This design was run with a modified .lib file in place of the original IHP SG13G2 PDK's. Gate delays, capacitances and power were changed (see the excerpt below), so these are not the results of the original IHP SG13G2. The PDK's .lef, .gds and wire RC files are unchanged.

--- src/rtl/channel_hop_controller.sv ---
// Hop decision FSM: filters the analyzer's channel recommendation, enforces dwell time,
// and runs the req/ack retune handshake with the radio front end.
module channel_hop_controller #(
    parameter int MIN_DWELL   = 16,
    parameter int STABLE_CNT  = 4,
    parameter int ACK_TIMEOUT = 32
) (
    input  logic       clk,
    input  logic       reset,
    input  logic [1:0] rec_channel,
    input  logic       rec_valid,
    input  logic       hop_enable,
    input  logic       hop_ack,
    output logic       hop_req,
    output logic [1:0] hop_channel,
    output logic [1:0] active_channel,
    output logic [7:0] hop_count,
    output logic       hop_fail,
    output logic       busy
);
    localparam int DW = $clog2(MIN_DWELL + 1);
    localparam int SW = $clog2(STABLE_CNT + 1);
    localparam int TW = $clog2(ACK_TIMEOUT + 1);
    localparam logic [DW-1:0] DWELL_MAX  = DW'(MIN_DWELL);
    localparam logic [SW-1:0] STABLE_MAX = SW'(STABLE_CNT);
    localparam logic [TW-1:0] TIMER_LAST = TW'(ACK_TIMEOUT - 1);

    typedef enum logic {MONITOR, REQUEST} state_t;

    state_t        state;
    logic [DW-1:0] dwell_cnt;
    logic [SW-1:0] stable_cnt;
    logic [1:0]    candidate;
    logic [TW-1:0] req_timer;

    always_ff @(posedge clk) begin
        if (reset) begin
            state          <= MONITOR;
            hop_req        <= 1'b0;
            hop_channel    <= '0;
            active_channel <= '0;
            hop_count      <= '0;
            hop_fail       <= 1'b0;
            busy           <= 1'b0;
            dwell_cnt      <= '0;
            stable_cnt     <= '0;
            candidate      <= '0;
            req_timer      <= '0;
        end else begin
            hop_fail <= 1'b0;
            case (state)
                MONITOR: begin
                    if (dwell_cnt != DWELL_MAX)
                        dwell_cnt <= dwell_cnt + 1'b1;

                    // A recommendation must repeat back-to-back to become hop-eligible
                    if (rec_valid) begin
                        if (rec_channel == active_channel)
                            stable_cnt <= '0;
                        else if (rec_channel == candidate) begin
                            if (stable_cnt != STABLE_MAX)
                                stable_cnt <= stable_cnt + 1'b1;
                        end else begin
                            candidate  <= rec_channel;
                            stable_cnt <= SW'(1);
                        end
                    end

                    if (hop_enable && dwell_cnt == DWELL_MAX && stable_cnt == STABLE_MAX) begin
                        state       <= REQUEST;
                        hop_req     <= 1'b1;
                        busy        <= 1'b1;
                        hop_channel <= candidate;
                        req_timer   <= '0;
                    end
                end

                REQUEST: begin
                    // Ack takes priority over a timeout landing on the same edge
                    if (hop_ack) begin
                        active_channel <= hop_channel;
                        if (hop_count != 8'hFF)
                            hop_count <= hop_count + 8'd1;
                        hop_req    <= 1'b0;
                        busy       <= 1'b0;
                        dwell_cnt  <= '0;
                        stable_cnt <= '0;
                        state      <= MONITOR;
                    end else if (req_timer == TIMER_LAST) begin
                        hop_fail   <= 1'b1;
                        hop_req    <= 1'b0;
                        busy       <= 1'b0;
                        dwell_cnt  <= '0;
                        stable_cnt <= '0;
                        state      <= MONITOR;
                    end else begin
                        req_timer <= req_timer + 1'b1;
                    end
                end

                default: state <= MONITOR;
            endcase
        end
    end
endmodule

--- config.mk ---
export PLATFORM = ihp-sg13g2
export DESIGN_NAME = channel_hop_controller
export DESIGN_NICKNAME = d
export VERILOG_FILES = /design/src/rtl/channel_hop_controller.sv
export SDC_FILE = /design/constraint.sdc
export NUM_CORES = 1
export LEC_CHECK = 0
export BUFFER_PORTS_ARGS = -buffer_cell sg13g2_buf_2
export CAP_MARGIN = 10
export CORE_MARGIN = 35
export CORE_UTILIZATION = 30
export CTS_CLUSTER_DIAMETER = 50
export DETAILED_ROUTE_END_ITERATION = 10
export LIB_FILES = /design/modified/sg13g2_stdcell_typ_1p20V_25C.lib
export PLACE_DENSITY = 0.47
export SYNTH_ARGS = -nofsm -noshare
export SYNTH_HDL_FRONTEND = slang
export SYNTH_SLANG_ARGS = --single-unit
--- constraint.sdc ---
create_clock -name clk -period 1.6 [get_ports clk]
set_clock_uncertainty 0.05 [all_clocks]
set_input_delay 0.08 -clock clk [delete_from_list [all_inputs] [get_ports clk]]
set_output_delay 0.08 -clock clk [all_outputs]
set_load 0.1 [all_outputs]
--- ihp-sg13g2_excerpts/config.mk ---
# From ihp-sg13g2/config.mk (excerpt)
# The design's config.mk overrides what is set with ?=.
export DONT_USE_CELLS += \
sg13g2_lgcp_1 \
sg13g2_sighold \
sg13g2_slgcp_1 \
sg13g2_dfrbp_2
export IO_PLACER_V ?= Metal2
export IO_PLACER_H ?= Metal3
export CORE_MARGIN ?= 17.5
export PLACE_DENSITY ?= 0.65
export MIN_ROUTING_LAYER    ?= Metal2
export MAX_ROUTING_LAYER    ?= Metal5
--- ihp-sg13g2_excerpts/tech.lef ---
# From ihp-sg13g2/lef/sg13g2_tech.lef (excerpt)
LAYER Metal2
  TYPE ROUTING ;
  DIRECTION VERTICAL ;
  PITCH 0.48 ;
  WIDTH 0.20 ;
END Metal2
LAYER Metal3
  TYPE ROUTING ;
  DIRECTION HORIZONTAL ;
  PITCH 0.42 ;
  WIDTH 0.20 ;
END Metal3
LAYER Metal4
  TYPE ROUTING ;
  DIRECTION VERTICAL ;
  PITCH 0.48 ;
  WIDTH 0.20 ;
END Metal4
LAYER Metal5
  TYPE ROUTING ;
  DIRECTION HORIZONTAL ;
  PITCH 0.42 ;
  WIDTH 0.20 ;
END Metal5
# From ihp-sg13g2/lef/sg13g2_stdcell.lef (excerpt)
SITE CoreSite
  CLASS CORE ;
  SIZE 0.48 BY 3.78 ;
END CoreSite
--- ihp-sg13g2_excerpts/setRC.tcl ---
# From ihp-sg13g2/setRC.tcl (excerpt)
# kohm/um and pF/um, for estimates until the routed wires are extracted.
set_layer_rc -layer Metal2 -resistance 2.53519E-03 -capacitance 1.69121E-04
set_layer_rc -layer Metal3 -resistance 1.54329E-03 -capacitance 1.82832E-04
set_layer_rc -layer Metal4 -resistance 6.31424E-04 -capacitance 1.66454E-04
set_layer_rc -layer Metal5 -resistance 6.84051E-04 -capacitance 8.57431E-05
set_wire_rc -signal -resistance 2.07259E-03 -capacitance 1.73072E-04
set_wire_rc -clock -resistance 2.48603E-03 -capacitance 1.44812E-04
--- ihp-sg13g2_excerpts/modified/cells.lib ---
/* Modified .lib (not the original IHP SG13G2 values) */
/* Excerpt of the modified library that the flow read. Cells: for some kinds of gate, the type with
   the most total area after synthesis of run 1. Some cells of the worst setup path after layout of
   run 1 are included. Some of that path's arcs have their delay table, with only the index points
   near the path's slews and loads. The other tables are samples, cut to their first index points.
   Other cells, attributes and tables are omitted. */
/* /design/modified/sg13g2_stdcell_typ_1p20V_25C.lib (modified) */
library (sg13g2_stdcell_typ_1p20V_25C) {
  delay_model : table_lookup;
  capacitive_load_unit (1,pf);
  leakage_power_unit : "1pW";
  time_unit : "1ns";
  voltage_unit : "1V";
  input_threshold_pct_fall : 50;
  input_threshold_pct_rise : 50;
  nom_voltage : 1.2;
  output_threshold_pct_fall : 50;
  output_threshold_pct_rise : 50;
  slew_lower_threshold_pct_fall : 20;
  slew_lower_threshold_pct_rise : 20;
  slew_upper_threshold_pct_fall : 80;
  slew_upper_threshold_pct_rise : 80;
  power_lut_template (POWER_7x7ds1) {
    variable_1 : input_transition_time;
    variable_2 : total_output_net_capacitance;
  }
  lu_table_template (TIMING_DELAY_7x7ds1) {
    variable_1 : input_net_transition;
    variable_2 : total_output_net_capacitance;
  }
  power_lut_template (passive_POWER_7x1ds1) {
    variable_1 : input_transition_time;
  }
  cell (sg13g2_a21oi_1) {
    area : 9.072;
    cell_leakage_power : 206.059;
    pin (Y) {
      direction : "output";
      function : "!((A1*A2)+B1)";
      max_capacitance : 0.3;
      timing () {
        related_pin : "A2";
        timing_sense : negative_unate;
        timing_type : combinational;
        cell_fall (TIMING_DELAY_7x7ds1) {
          index_1 ("0.0186, 0.0966");
          index_2 ("0.001, 0.0234");
          values ( \
            "0.0393538, 0.124419", \
            "0.0652727, 0.158025" \
          );
        }
      }
      internal_power () {
        related_pin : "B1";
        rise_power (POWER_7x7ds1) {
          index_1 ("0.0186, 0.0966, 0.174");
          index_2 ("0.001, 0.0234");
          values ( \
            "0.00238116, 0.00285625", \
            "0.00231805, 0.00259201", \
            "0.00248156, 0.00251073" \
          );
        }
      }
    }
    pin (A1) {
      direction : "input";
      capacitance : 0.00229058;
    }
    pin (A2) {
      direction : "input";
      capacitance : 0.00231761;
    }
    pin (B1) {
      direction : "input";
      capacitance : 0.0021875;
    }
  }
  cell (sg13g2_and2_1) {
    area : 9.072;
    pin (X) {
      direction : "output";
      function : "(A*B)";
      max_capacitance : 0.3;
      timing () {
        related_pin : "A";
        timing_sense : positive_unate;
        timing_type : combinational;
        cell_rise (TIMING_DELAY_7x7ds1) {
          index_1 ("0.0186, 0.0966, 0.174");
          index_2 ("0.0234, 0.039, 0.0648");
          values ( \
            "0.208026, 0.275329, 0.385638", \
            "0.259097, 0.326283, 0.436833", \
            "0.2929, 0.360434, 0.470997" \
          );
        }
      }
    }
    pin (A) {
      direction : "input";
      capacitance : 0.00211032;
    }
    pin (B) {
      direction : "input";
      capacitance : 0.00210498;
    }
  }
  cell (sg13g2_and4_1) {
    area : 14.5152;
    cell_leakage_power : 329.643;
    pin (X) {
      direction : "output";
      function : "(A*B*C*D)";
      max_capacitance : 0.3;
      timing () {
        related_pin : "D";
        timing_sense : positive_unate;
        timing_type : combinational;
        cell_rise (TIMING_DELAY_7x7ds1) {
          index_1 ("0.0186, 0.0966, 0.174");
          index_2 ("0.001, 0.0234");
          values ( \
            "0.21509, 0.342673", \
            "0.258133, 0.386306", \
            "0.289746, 0.41953" \
          );
        }
      }
    }
    pin (A) {
      direction : "input";
      capacitance : 0.00196691;
    }
    pin (B) {
      direction : "input";
      capacitance : 0.00207151;
    }
    pin (C) {
      direction : "input";
      capacitance : 0.00206769;
    }
    pin (D) {
      direction : "input";
      capacitance : 0.00207429;
    }
  }
  cell (sg13g2_buf_1) {
    area : 7.2576;
    cell_leakage_power : 115.833;
    pin (X) {
      direction : "output";
      function : "A";
      max_capacitance : 0.3;
      timing () {
        related_pin : "A";
        timing_sense : positive_unate;
        timing_type : combinational;
        cell_rise (TIMING_DELAY_7x7ds1) {
          index_1 ("0.0186, 0.0966");
          index_2 ("0.001, 0.0234");
          values ( \
            "0.05318, 0.123387", \
            "0.0887825, 0.159674" \
          );
        }
      }
    }
    pin (A) {
      direction : "input";
      capacitance : 0.00199178;
    }
  }
  cell (sg13g2_dfrbpq_1) {
    area : 48.9888;
    cell_leakage_power : 985.296;
    pin (Q) {
      direction : "output";
      function : "IQ";
      max_capacitance : 0.3;
      timing () {
        related_pin : "CLK";
        timing_sense : non_unate;
        timing_type : rising_edge;
        cell_fall (TIMING_DELAY_7x7ds1) {
          index_1 ("0.0186, 0.0966");
          index_2 ("0.0234, 0.039");
          values ( \
            "0.190297, 0.221795", \
            "0.224636, 0.256259" \
          );
        }
      }
    }
    pin (CLK) {
      direction : "input";
      capacitance : 0.00232653;
      internal_power () {
        rise_power (passive_POWER_7x1ds1) {
          index_1 ("0.0186, 0.0966");
          values ( \
            "0.0110468, 0.0106605" \
          );
        }
      }
    }
    pin (D) {
      direction : "input";
      capacitance : 0.00119248;
    }
    pin (RESET_B) {
      direction : "input";
      capacitance : 0.00427279;
    }
    ff (IQ,IQN) {
      clear : "RESET_B'";
      clocked_on : "CLK";
      next_state : "D";
    }
  }
  cell (sg13g2_inv_1) {
    area : 5.4432;
    cell_leakage_power : 136.087;
    pin (Y) {
      direction : "output";
      function : "!(A)";
      max_capacitance : 0.3;
      timing () {
        related_pin : "A";
        timing_sense : negative_unate;
        timing_type : combinational;
        cell_rise (TIMING_DELAY_7x7ds1) {
          index_1 ("0.0186, 0.0966");
          index_2 ("0.001, 0.0234, 0.039");
          values ( \
            "0.0275567, 0.113762, 0.171704", \
            "0.0533768, 0.170688, 0.230938" \
          );
        }
      }
    }
    pin (A) {
      direction : "input";
      capacitance : 0.00212191;
    }
  }
  cell (sg13g2_mux2_1) {
    area : 18.144;
    cell_leakage_power : 325.167;
    pin (X) {
      direction : "output";
      function : "(!S*A0)+(S*A1)";
      max_capacitance : 0.3;
      timing () {
        related_pin : "A0";
        timing_sense : positive_unate;
        timing_type : combinational;
        cell_rise (TIMING_DELAY_7x7ds1) {
          index_1 ("0.0186, 0.0966, 0.174");
          index_2 ("0.001, 0.0234");
          values ( \
            "0.0676534, 0.128128", \
            "0.0980647, 0.158824", \
            "0.118759, 0.180283" \
          );
        }
      }
    }
    pin (A0) {
      direction : "input";
      capacitance : 0.00266933;
    }
    pin (A1) {
      direction : "input";
      capacitance : 0.00276923;
    }
    pin (S) {
      direction : "input";
      capacitance : 0.0048483;
    }
  }
  cell (sg13g2_nand2_1) {
    area : 7.2576;
    cell_leakage_power : 142.18;
    pin (Y) {
      direction : "output";
      function : "!(A*B)";
      max_capacitance : 0.3;
    }
    pin (A) {
      direction : "input";
      capacitance : 0.00268391;
    }
    pin (B) {
      direction : "input";
      capacitance : 0.00276965;
    }
  }
  cell (sg13g2_nand2b_1) {
    area : 9.072;
    pin (Y) {
      direction : "output";
      function : "!(!A_N*B)";
      max_capacitance : 0.3;
      timing () {
        related_pin : "A_N";
        timing_sense : positive_unate;
        timing_type : combinational;
        cell_rise (TIMING_DELAY_7x7ds1) {
          index_1 ("0.0966, 0.174, 0.3294");
          index_2 ("0.001, 0.0234");
          values ( \
            "0.128162, 0.227228", \
            "0.159713, 0.259684", \
            "0.20417, 0.307501" \
          );
        }
      }
    }
    pin (A_N) {
      direction : "input";
      capacitance : 0.00208523;
    }
    pin (B) {
      direction : "input";
      capacitance : 0.00281359;
    }
  }
  cell (sg13g2_nor2_1) {
    area : 7.2576;
    cell_leakage_power : 85.4112;
    pin (Y) {
      direction : "output";
      function : "!(A+B)";
      max_capacitance : 0.3;
      timing () {
        related_pin : "B";
        timing_sense : negative_unate;
        timing_type : combinational;
        cell_rise (TIMING_DELAY_7x7ds1) {
          index_1 ("0.0186, 0.0966, 0.174");
          index_2 ("0.001, 0.0234");
          values ( \
            "0.0393425, 0.186351", \
            "0.0647333, 0.225539", \
            "0.0784484, 0.262458" \
          );
        }
      }
      internal_power () {
        related_pin : "B";
        rise_power (POWER_7x7ds1) {
          index_1 ("0.0186, 0.0966");
          index_2 ("0.001, 0.0234, 0.039");
          values ( \
            "0.00171762, 0.00203889, 0.00204082", \
            "0.00165348, 0.00184412, 0.00187143" \
          );
        }
      }
    }
    pin (A) {
      direction : "input";
      capacitance : 0.00316231;
    }
    pin (B) {
      direction : "input";
      capacitance : 0.00303582;
    }
  }
  cell (sg13g2_o21ai_1) {
    area : 9.072;
    cell_leakage_power : 253.28;
    pin (Y) {
      direction : "output";
      function : "!((A1+A2)*B1)";
      max_capacitance : 0.3;
      timing () {
        related_pin : "A1";
        timing_sense : negative_unate;
        timing_type : combinational;
        cell_rise (TIMING_DELAY_7x7ds1) {
          index_1 ("0.0186, 0.0966");
          index_2 ("0.001, 0.0234, 0.039");
          values ( \
            "0.0775361, 0.259407, 0.383941", \
            "0.110604, 0.296997, 0.42186" \
          );
        }
      }
    }
    pin (A1) {
      direction : "input";
      capacitance : 0.00256238;
    }
    pin (A2) {
      direction : "input";
      capacitance : 0.00253886;
    }
    pin (B1) {
      direction : "input";
      capacitance : 0.00243932;
    }
  }
  cell (sg13g2_or2_1) {
    area : 9.072;
    cell_leakage_power : 193.024;
    pin (X) {
      direction : "output";
      function : "(A+B)";
      max_capacitance : 0.3;
      timing () {
        related_pin : "A";
        timing_sense : positive_unate;
        timing_type : combinational;
        cell_rise (TIMING_DELAY_7x7ds1) {
          index_1 ("0.0186, 0.0966");
          index_2 ("0.001, 0.0234, 0.039");
          values ( \
            "0.064258, 0.139469, 0.188982", \
            "0.106625, 0.182432, 0.232006" \
          );
        }
      }
    }
    pin (A) {
      direction : "input";
      capacitance : 0.00182687;
    }
    pin (B) {
      direction : "input";
      capacitance : 0.00169987;
    }
  }
  cell (sg13g2_tiehi) {
    area : 7.2576;
    cell_leakage_power : 91.1638;
    pin (L_HI) {
      direction : "output";
      function : "1";
    }
  }
  cell (sg13g2_xor2_1) {
    area : 14.5152;
    cell_leakage_power : 378.875;
    pin (X) {
      direction : "output";
      function : "(A^B)";
      max_capacitance : 0.3;
      timing () {
        related_pin : "A";
        timing_sense : non_unate;
        timing_type : combinational;
        cell_rise (TIMING_DELAY_7x7ds1) {
          index_1 ("0.0186, 0.0966, 0.174");
          index_2 ("0.001, 0.0234");
          values ( \
            "0.0728205, 0.236427", \
            "0.108301, 0.277471", \
            "0.130014, 0.312021" \
          );
        }
      }
    }
    pin (A) {
      direction : "input";
      capacitance : 0.00626234;
    }
    pin (B) {
      direction : "input";
      capacitance : 0.00559781;
    }
  }
}
(results with the modified .lib)
* After elaboration in Yosys (flattened, before gate mapping)
Index checks and enable logic that the tools add are counted.
** Word-level totals
- Bits of input ports :: 7
- Logic and storage cells :: 67
- Register bits after elaboration :: 31
- Output and inout bits :: 15
** Operators by class
- Muxes and demuxes :: 24
- Reduce and logical (&&, ||, !) cells :: 11
- $add $sub $neg :: 4
- Eq/ne operators :: 15
- Bitwise logic cells :: 3
** Operator list (count)
- $mux 3 :: 6
- $mux 6 :: 3
- $mux 5 :: 3
- $pmux 6 s2 :: 1
- $ne 2x2->1 const B :: 5
- $pmux 5 s2 :: 1
- $reduce_and 3->1 :: 3
- $add 8x1->8 const B :: 1
- $ne 8x8->1 const B :: 1
- $reduce_and 2->1 :: 4
- $mux 1 :: 7
- $add 6x1->6 const B :: 1
- $eq 6x5->1 const B :: 1
- $pmux 3 s2 :: 1
- $add 5x1->5 const B :: 1
- $eq 5x5->1 const B :: 1
- $ne 5x5->1 const B :: 1
- $eq 2x2->1 :: 2
- $ne 4x4->1 const B :: 1
- $pmux 1 s2 :: 2
- $reduce_and 4->1 :: 1
- $add 3x1->3 const B :: 1
- $eq 3x3->1 const B :: 1
- $ne 3x2->1 const B :: 1
- 4 further kinds :: 7

* Logic depth before layout (Yosys ltp)
Gate-level depths: netlist of run 1.
- Word-level depth :: 6
- Depth in mapped cells :: 6
- Depth with buffers taken out :: 5

* Worst setup path after synthesis of run 1
Ideal clock, no wire load.
- Path type :: register -> register
- Start point :: register hop_count[1]
- End point :: register hop_count[6]
- Cell stages (with the launch flop) :: 6
- Path buffers :: 0
- Data arrival time :: 1.340 ns
- Clock period less this slack :: 1.511 ns
- Required time :: 1.429 ns
- Library setup time :: 0.121 ns
- Setup slack :: 0.089 ns
- Cell sequence :: dfrbpq_1 nand4_1 nor2_1 nand3_1 nor2b_1 nor3_1
** Between the ends
- Word-level cells in the longest chain between the ends :: 2
- Elaborated cells on any way between the ends :: 3
- Those cells by class :: add/sub: 1; eq/ne: 1; reduce/logical: 1
** RTL lines
- start: declaration :: RTL line 17 : output logic [7:0] hop_count,
- start signal: assignment :: RTL line 83 : hop_count <= hop_count + 8'd1;
- parallel branches: the longest is 2 deep, another holds $add 8x1->8
Several ways; the timed one is not identified.
A chain may end at the register's enable or synchronous reset.

* Worst setup path after layout of run 1
- Start point :: register state
- End point :: register hop_channel[1]
** Between the ends
- Word-level cells in the longest chain between the ends :: 2
** RTL lines
- start: declaration :: RTL line 30 : state_t state;
- start signal: assignment :: RTL line 38 : state <= MONITOR;
- start signal: assignment :: RTL line 70 : state <= REQUEST;
- start signal: assignment :: RTL line 88 : state <= MONITOR;
- $not 1->1 (no source line)
- $reduce_and 2->1 (no source line)
- end signal: assignment :: RTL line 73 : hop_channel <= candidate;
- end: declaration :: RTL line 15 : output logic [1:0] hop_channel,
Every way passes these cells.

* Cells and area after synthesis of run 1, for the excerpt's cell types
** Instances and area
- dfrbpq_1 :: count 31, total area 1518.7 um^2
- a21oi_1 :: count 20, total area 181.4 um^2
- nor2_1 :: count 19, total area 137.9 um^2
- o21ai_1 :: count 15, total area 136.1 um^2
- nand2_1 :: count 15, total area 108.9 um^2
- xor2_1 :: count 6, total area 87.1 um^2
- nand2b_1 :: count 7, total area 63.5 um^2
- and4_1 :: count 4, total area 58.1 um^2
- and2_1 :: count 6, total area 54.4 um^2
- inv_1 :: count 10, total area 54.4 um^2
- buf_1 :: count 5, total area 36.3 um^2
- mux2_1 :: count 1, total area 18.1 um^2
- or2_1 :: count 2, total area 18.1 um^2
- tiehi :: count 1, total area 7.3 um^2
- types not in the excerpt (13) :: count 43, total area 460.7 um^2
- all cells :: count 185, total area 2941.0 um^2

* Worst setup path after layout of run 1, arc by arc
Loads are pin plus wire capacitance. Wire resistance can move a delay away from a plain table lookup.
** Launch
- Path type :: register -> register
- Launch clock arrival :: 0.2309 ns
** Arcs
- dfrbpq_1 :: pins CLK to Q, transitions rise to fall, input wire delay 0.0000 ns, slew at the input 0.0369 ns, fanout 7, load 0.0252 pF, cell delay 0.2018 ns, output arrival 0.4326 ns
- nor2_1 :: pins B to Y, transitions fall to rise, input wire delay 0.0002 ns, slew at the input 0.0754 ns, fanout 2, load 0.0078 pF, cell delay 0.1055 ns, output arrival 0.5383 ns
- and4_1 :: pins D to X, transitions rise to rise, input wire delay 0.0001 ns, slew at the input 0.0975 ns, fanout 4, load 0.0145 pF, cell delay 0.3355 ns, output arrival 0.8739 ns
- and2_1 :: pins A to X, transitions rise to rise, input wire delay 0.0001 ns, slew at the input 0.1254 ns, fanout 7, load 0.0329 pF, cell delay 0.3123 ns, output arrival 1.1862 ns
- nand2b_1 :: pins A_N to Y, transitions rise to rise, input wire delay 0.0006 ns, slew at the input 0.2175 ns, fanout 1, load 0.0032 pF, cell delay 0.1819 ns, output arrival 1.3687 ns
- a21oi_1 :: pins A2 to Y, transitions rise to fall, input wire delay 0.0000 ns, slew at the input 0.0490 ns, fanout 1, load 0.0020 pF, cell delay 0.0535 ns, output arrival 1.4223 ns
** End of the path
- Data arrival time :: 1.4223 ns
- Required time :: 1.6756 ns
- Setup slack :: 0.2533 ns

(results with the modified .lib)
==> results of run 1 <==
[sequential cells by signal, indices dropped and copies added, names as in the netlist]
register,cells
active_channel,2
busy,1
candidate,2
dwell_cnt,5
hop_channel,2
hop_count,8
hop_fail,1
req_timer,6
stable_cnt,3
state,1
[cells in the mapped netlist (4+ instances only)]
cell	number	area, um2
nor2b_1	4	36.3
nor3_1	9	81.6
inv_1	10	54.4
o21ai_1	15	136
nor2_1	19	138
nand3_1	10	90.7
dfrbpq_1	31	1520
and2_1	6	54.4
xor2_1	6	87.1
nand4_1	5	54.4
buf_1	5	36.3
a21oi_1	20	181
nand2_1	15	109
nand2b_1	7	63.5
and4_1	4	58.1
[layer usage]
layer	up-vias	global-route usage, %	routed length (um)
Metal1	757	-	-
Metal3	10	4.77	2670
Metal2	565	6.59	2800
Metal4	0	0	43
Metal5	-	0	0
[metrics by stage]
step / hold WS, ns / util (%) / area [um2] / setup WS [ns] / instances
after floorplan: 0.141 / - / 3160 / 0.0892 / 215
after global placement: 0.238 / 35.8 / 3340 / 0.247 / 237
after detailed placement: 0.239 / 35.8 / 3340 / 0.264 / 237
after CTS: 0.0118 / 37.4 / 3500 / 0.253 / 248
after global routing: 0.00615 / 37.4 / 3500 / 0.143 / 248
final: 0.0245 / 37.4 / 3500 / 0.253 / 248
[path summary, 6_finish.rpt]
path | start | endpoint | slack [ns] | cells past startpoint
min reg2reg | dwell_cnt[4] | dwell_cnt[4] | 0.25 | 2
max | state | hop_channel[1] | 0.25 | 5
max reg2reg | state | hop_channel[1] | 0.25 | 5
min | rec_channel[1] | candidate[1] | 0.02 | 3
[power breakdown]
group          switching (W)  internal (W)
registers         0.00000635       0.00106
clock network       0.000167      0.000165
logic              0.0000298     0.0000164
[area by class of cell]
cell class	instances	area, um2
Fill cell	629	5850
Timing Repair Buffer	30	269
Multi-Input combinational cell	136	1290
Sequential cell	31	1520
Clock buffer	10	140
Inverter	10	54.4
Tie cell	31	225
[cells in the final DEF, fill, tap and decap left out]
master / count
nor3_1: 9
nand3_1: 10
mux2_1: 1
dfrbpq_1: 31
a21oi_1: 20
nand2b_1: 7
nor2b_1: 4
dlygate4sd3_1: 1
and2_1: 6
inv_1: 10
buf_1: 6
nand2_1: 15
o21ai_1: 15
xnor2_1: 3
and4_1: 4
a21o_1: 2
and3_1: 2
xor2_1: 6
nor4_1: 1
or2_1: 2
a21oi_2: 1
a22oi_1: 3
buf_4: 9
or3_1: 1
nand4_1: 5
tiehi: 31
nor2_1: 19
buf_2: 24
[kinds of logic after synthesis]
family | Yosys count | synth area share [%]
buffers and inverters | 17 | 4.20
AO/OA/AOI/OAI | 41 | 13.3
multiplexers | 1 | 0.617
other | 1 | 0.247
XOR/XNOR | 9 | 4.44
flip-flops | 31 | 51.6
AND/OR/NAND/NOR | 85 | 25.6
[worst min-delay path, cell delays in order]
cell,delay (ns)
buf_2,0.08
nand3_1,0.06
a21oi_1,0.05
==> reports/metrics.yaml, run 1 <==
status:
  status: "finished clean"
timing:
  fmax_ghz: 0.743
  fin_crit_sh_pct: 84.2
  tns_ns: 0
  drv_fanout: 0
  setup_viol: 0
  rsz0062_at_grt: "no"
  hold_viol: 0
  relSlewSlack_pct: 90.3
  max_slew.worst_pin.slew_ns: 0.243
  slew_violations: 0
  min_period_ns: 1.35
detailed_routing:
  drt_iter0_markers: 44
  wl_mm: 5.51
  num_vias: 1332
  routedWlPerCell_um: 22.2
  viasPerCell: 5.37
  drc_errors: 0
  antenna_left: 0
  firstDrtPassIters: 4
layout:
  area_growth_pct: 18.9
  drive_above_1_share_pct: 13.7
  nets: 256
  n_antenna_cell: 0
yosys:
  yosysSeqAreaShare_pct: 51.6
  avgSynthCellArea_um2: 15.9
  synth-seq-cells: 31
  synth.cell_area_um2: 2940
  ys.warnings.count: 1
  ys_types: 27
  synth_cells: 185
  synthFlopType: "dfrbpq_1"
global_route:
  antenna_found_initial: 0
  grt_pass1_vias: 1413
  gr-total-overflow: 0
  grt_pass1_wl_mm: 8.66
  grt_usage_pct: 2.79
  grt_max_degree: 9
clock_tree:
  cts.hold.buffers_added: 1
  cts_setup_buffers: 0
  tritoncts: "done"
  cts_resized: 0
  cts_buffers: 9
  cts_root_buf: "buf_4"
  path_clk_slew_ns: 0.04
  clk_latency_ns: 0.23
  clk_path_buf_depth: 2
  htree_levels: 3
  numClockSinks: 31
pwr:
  p_per_area_nw_per_um2: 413
  p_leak_nw: 586
  irDropWorstVdd_mv: 3.10
  power.total_w: 0.00144
min_path:
  min_path_type: "in -> reg"
die:
  taps: 0
  start_util_pct: 31.5
  die_w_um: 169
  io_pins: 22
  core-area_um2: 9340
  num_rows: 25
  die_area_um2: 28600
  die_h_um: 169
placed_design:
  dp_hpwl_mm: 4.22
  io_buffers: 21
  globalplace.congestion: 0.493
critical_path:
  path_class: "reg -> reg"
  max_stage_delay_ns: 0.34
  startpoint_type: "flop"
  required_ns: 1.68
  cp-end-kind: "flop"
  cp_slowest_cell: "and4_1"
  crit_family: "simple AND/OR/NAND/NOR gates"
  crit_fanout: 7
  crit_chain: "nor2_1 -> and4_1 -> and2_1 -> nand2b_1 -> a21oi_1"
  critPathArrivalTime_ns: 1.42
  critPathBufInv: 0
flow_run:
  drv_cap: 0
Power figures use the tool's default switching activity.
==> inputs of run 2 (changes only) <==
- clock period: 1.6 -> 1.3 ns (I/O delays scaled with it)
(results with the modified .lib)
==> reports/metrics.yaml, run 2 (synthesized netlist as in run 1, its figures left out) <==
placed_design:
  globalplace.congestion: 0.490
  io_buffers: 21
  dp_hpwl_mm: 4.54
clock_tree:
  tritoncts: "done"
  path_clk_slew_ns: 0.04
  clk_latency_ns: 0.24
  cts_buffers: 9
  clk_path_buf_depth: 2
  cts_root_buf: "buf_4"
  numClockSinks: 31
  htree_levels: 3
timing:
  drv_fanout: 0
  tns_ns: 0
  hold_viol: 0
  max_slew.worst_pin.slew_ns: 0.245
  setup_viol: 0
  rsz0062_at_grt: "no"
  min_period_ns: 1.20
  fin_crit_sh_pct: 92.5
  holdWs_ns: 0.0129
  relSlewSlack_pct: 90.2
  fmax_ghz: 0.831
  slew_violations: 0
min_path:
  hold-path-endpoint: "candidate[0]"
  min_path_type: "in -> reg"
  min_delay_path_depth: 3
  hold_start: "rec_channel[0]"
pwr:
  p_leak_nw: 572
  irDropWorstVdd_mv: 4.90
  p_per_area_nw_per_um2: 501
critical_path:
  critPathBufInv: 0
  path_class: "reg -> reg"
  startpoint_type: "flop"
  r2r_end: "hop_channel[1]"
  required_ns: 1.38
  crit_family: "simple AND/OR/NAND/NOR gates"
  crit_chain: "nor2_1 -> and4_1 -> and2_2 -> nand2b_1 -> a21oi_1"
  r2r_cells: 5
  rrSetupSlack_ns: 0.1
  max_stage_delay_ns: 0.33
  critPathArrivalTime_ns: 1.29
  r2r_start: "dwell_cnt[2]"
  cp_slowest_cell: "and4_1"
  crit_fanout: 6
  cp-end-kind: "flop"
detailed_routing:
  viasPerCell: 5.22
  firstDrtPassIters: 4
  num_vias: 1388
  wl_mm: 5.67
  routedWlPerCell_um: 21.3
  antenna_left: 0
  drc_errors: 0
  drt_iter0_markers: 57
global_route:
  gr-total-overflow: 0
  antenna_found_initial: 0
  grt_pass1_wl_mm: 8.99
  grt_pass1_vias: 1463
  grt_usage_pct: 2.89
  grt_max_degree: 9
status:
  status: "finished clean"
die:
  num_rows: 25
  die_h_um: 169
  taps: 0
  io_pins: 22
  die_w_um: 169
  core-area_um2: 9340
  die_area_um2: 28600
  start_util_pct: 31.5
layout:
  drive_above_1_share_pct: 16.5
  reg.largest.list: "hop_count (8), req_timer (6), dwell_cnt (5)"
  area_growth_pct: 24.2
  fin_util_pct: 39.1
  layout_common_cells: "tiehi, buf_1, dfrbpq_1, buf_2"
  largest_reg_flops: 8
  nets: 269
  fillers: 628
  top_register: "hop_count"
  final_common_cell: "tiehi"
  n_antenna_cell: 0
flow_run:
  drv_cap: 0
-- run 2: cell count changes in the layout (fill, tap and decap cells not counted) --
cell | before | now
and2_1 | 6 | 5
buf_1 | 6 | 25
a21oi_1 | 20 | 19
dfrbpq_1 | 31 | 23
nand2_2 | 0 | 1
buf_2 | 24 | 23
a21oi_2 | 1 | 2
and2_2 | 0 | 1
dfrbpq_2 | 0 | 8
nand2_1 | 15 | 14
-- run 2: worst max path at each step --
stage / slack, ns / cells past startpoint / end / start
floorplan: 0.02 / 5 / hop_count[6] / hop_count[2]
global placement: 0.03 / 4 / dwell_cnt[3] / req_timer[0]
detailed placement: 0.07 / 5 / hop_channel[1] / state
CTS: 0.06 / 5 / hop_channel[1] / dwell_cnt[2]
global route: 0.004 / 6 / stable_cnt[0] / req_timer[1]
finish: 0.1 / 5 / hop_channel[1] / dwell_cnt[2]
-- run 2: area by class of cell --
cell class / instances / area [um2] / area share, %
multi-input cells: 136 / 1300 / 35.7
repair buffers: 43 / 361 / 9.89
tie cells: 31 / 225 / 6.16
flip-flops and latches: 31 / 1530 / 42.0
clock buffers: 15 / 176 / 4.82
inverters: 10 / 54.4 / 1.49
-- run 2: worst min-delay path, stage by stage --
cell     delay [ns]
buf_2          0.08
nand3_1        0.07
a21oi_1        0.05
-- run 2: report_power, final --
| part | switching (W) | internal [W] | total, W |
|---|---|---|---|
| Sequential | 0.00000650 | 0.00130 | 0.00131 |
| Combinational | 0.0000386 | 0.0000216 | 0.0000602 |
| Clock | 0.000223 | 0.000235 | 0.000459 |
-- run 2: repair_timing --
action / in CTS / in global routing
resized for setup: 0 / 3
setup buffers: 0 / 1
hold buffers: 1 / 0
endpoints found under the hold margin: 1 / 0
setup endpoints to repair: 0 / 9
-- run 2: layer usage --
metal	vias up	track usage (%)	part of all wire, %	wire, um
Metal5	-	0	0	0
Metal4	0	0	1.3	72
Metal3	12	4.89	46	2620
Metal2	592	6.85	52	2970
Metal1	784	-	-	-
-- run 2: per-stage QoR --
| step | total power, W | worst slack, ns | cell area (um2) | std cells |
|---|---|---|---|---|
| 6_report | 0.00183 | 0.0973 | 3650 | 266 |
| 5_1_grt | 0.00191 | 0.00358 | 3650 | 266 |
| 4_1_cts | 0.00185 | 0.0566 | 3630 | 265 |
| 3_5_place_dp | 0.00138 | 0.0685 | 3440 | 249 |
| 3_3_place_gp | 0.00138 | 0.0259 | 3440 | 249 |
| 2_1_floorplan | 0.00136 | 0.0163 | 3170 | 215 |
==> inputs of run 3 (changes only) <==
- CORE_ASPECT_RATIO: not set -> 1.75
- CORE_UTILIZATION: 30 -> 40
- PLACE_DENSITY: 0.47 -> 0.6
- REMOVE_ABC_BUFFERS: not set -> 1
(results with the modified .lib)
==> reports/metrics.yaml, run 3 (synthesized netlist as in run 1, its figures left out) <==
global_route:
  gr-total-overflow: 0
  grt_usage_pct: 3.28
  antenna_found_initial: 0
  busiest_layer: "Metal2"
  metal2_usage_pct: 9.34
  grt_pass1_vias: 1330
  metal4_usage_pct: 0
  use_metal3_pct: 4.32
  grt_max_degree: 9
  grt_pass1_wl_mm: 8.64
detailed_routing:
  routedWlPerCell_um: 21.3
  routed-wl-metal4_um: 112
  wl_mm: 5.59
  antenna_left: 0
  firstDrtPassIters: 4
  viasPerCell: 5.37
  num_vias: 1406
  drc_errors: 0
  dr_wl_metal3_mm: 2.15
  wl_metal2_mm: 3.33
  drt_iter0_markers: 53
timing:
  max_slew.worst_pin.slew_ns: 0.245
  hold_viol: 0
  fin_crit_sh_pct: 93.0
  setup_viol: 0
  relSlewSlack_pct: 90.2
  rsz0062_at_grt: "no"
  fmax_ghz: 0.827
  min_period_ns: 1.21
  slew_violations: 0
  fin_ws_ns: 0.0914
  drv_fanout: 0
critical_path:
  path_class: "reg -> reg"
  r2r_start: "hop_count[3]"
  crit_family: "simple AND/OR/NAND/NOR gates"
  rrSetupSlack_ns: 0.09
  max_stage_delay_ns: 0.29
  cp-end-kind: "flop"
  cp_slowest_cell: "nand4_1"
  critPathArrivalTime_ns: 1.27
  r2r_end: "hop_count[6]"
  critPathBufInv: 0
  crit_chain: "nand4_1 -> nor2_2 -> nand3_1 -> nor2b_1 -> nor3_1"
  crit_fanout: 4
  startpoint_type: "flop"
  required_ns: 1.36
  r2r_cells: 5
die:
  core-area_um2: 7050
  taps: 0
  die_h_um: 183
  start_util_pct: 41.7
  die_area_um2: 24700
  num_rows: 29
  io_pins: 22
  die_w_um: 135
pwr:
  p_per_area_nw_per_um2: 487
  p_leak_nw: 352
  irDropWorstVdd_mv: 4.58
clock_tree:
  cts_root_buf: "buf_4"
  cts_buffers: 9
  numClockSinks: 31
  path_clk_slew_ns: 0.04
  cts_setup_buffers: 0
  clk_path_buf_depth: 2
  clk_latency_ns: 0.23
  htree_levels: 3
  tritoncts: "done"
layout:
  n_antenna_cell: 0
  drive_above_1_share_pct: 14.9
  fin_cells: 262
  area_growth_pct: 23.6
  fin_area_um2: 3630
  reg.largest.list: "hop_count (8), req_timer (6), dwell_cnt (5)"
  multi_input_area_um2: 1310
  seq_area_um2: 1520
  fillers: 433
  final_common_cell: "tiehi"
  layout_common_cells: "tiehi, dfrbpq_1, buf_2, buf_1"
  top_register: "hop_count"
  largest_reg_flops: 8
  fin_util_pct: 51.5
  nets: 270
flow_run:
  drv_cap: 0
min_path:
  hold_start: "rec_channel[0]"
  hold-path-endpoint: "candidate[0]"
  min_delay_path_depth: 3
  min_path_type: "in -> reg"
placed_design:
  io_buffers: 21
  dp_slack_ns: 0.0394
  dp_cells: 250
  dp_hpwl_mm: 4.55
  dpl_cell_area_um2: 3440
  globalplace.congestion: 0.487
status:
  status: "finished clean"
-- run 3: metal layers --
metal | vias up | share of wire, %
Metal3 | 20 | 38
Metal5 | - | 0
Metal4 | 0 | 2.0
Metal2 | 598 | 60
Metal1 | 788 | -
-- run 3: worst max path at each step --
stage	startpoint	to	slack [ns]	cells after the start
2_1_floorplan	hop_count[1]	hop_count[6]	-0.21	5
3_3_place_gp	state	hop_channel[0]	0.05	5
3_5_place_dp	state	hop_channel[0]	0.04	5
4_1_cts	state	hop_channel[0]	0.02	5
5_1_grt	hop_count[3]	hop_count[6]	0.002	5
6_report	hop_count[3]	hop_count[6]	0.09	5
-- run 3: layout make-up --
class	count	area share [%]
flip-flops and latches	31	41.8
multi-input cells	136	36.1
repair buffers	44	10.5
tie cells	31	6.19
clock buffers	10	3.84
inverters	10	1.50
-- run 3: tightest hold or removal path, stage by stage --
cell and delay, ns:
buf_2 0.08, nand3_1 0.06, a21oi_1 0.05
-- run 3: stage by stage --
stage | hold slack, ns | power, W | TNS [ns]
after floorplan | 0.0619 | 0.00135 | -0.697
after global placement | 0.209 | 0.00138 | 0
after detailed placement | 0.212 | 0.00138 | 0
after CTS | 0.00492 | 0.00178 | 0
after global routing | 0.0224 | 0.00184 | 0
final | 0.0125 | 0.00177 | 0
-- run 3: where the power goes --
part / internal, W / total, W / switching (W)
Clock: 0.000202 / 0.000397 / 0.000194
Combinational: 0.0000223 / 0.0000616 / 0.0000393
Sequential: 0.00130 / 0.00131 / 0.00000666
Total: 0.00153 / 0.00177 / 0.000240
-- run 3: what timing repair did --
item                       CTS  global route
gates resized for setup      0             6
setup endpoints to repair    0            12
hold endpoints to repair     5             0
hold buffers                 2             0
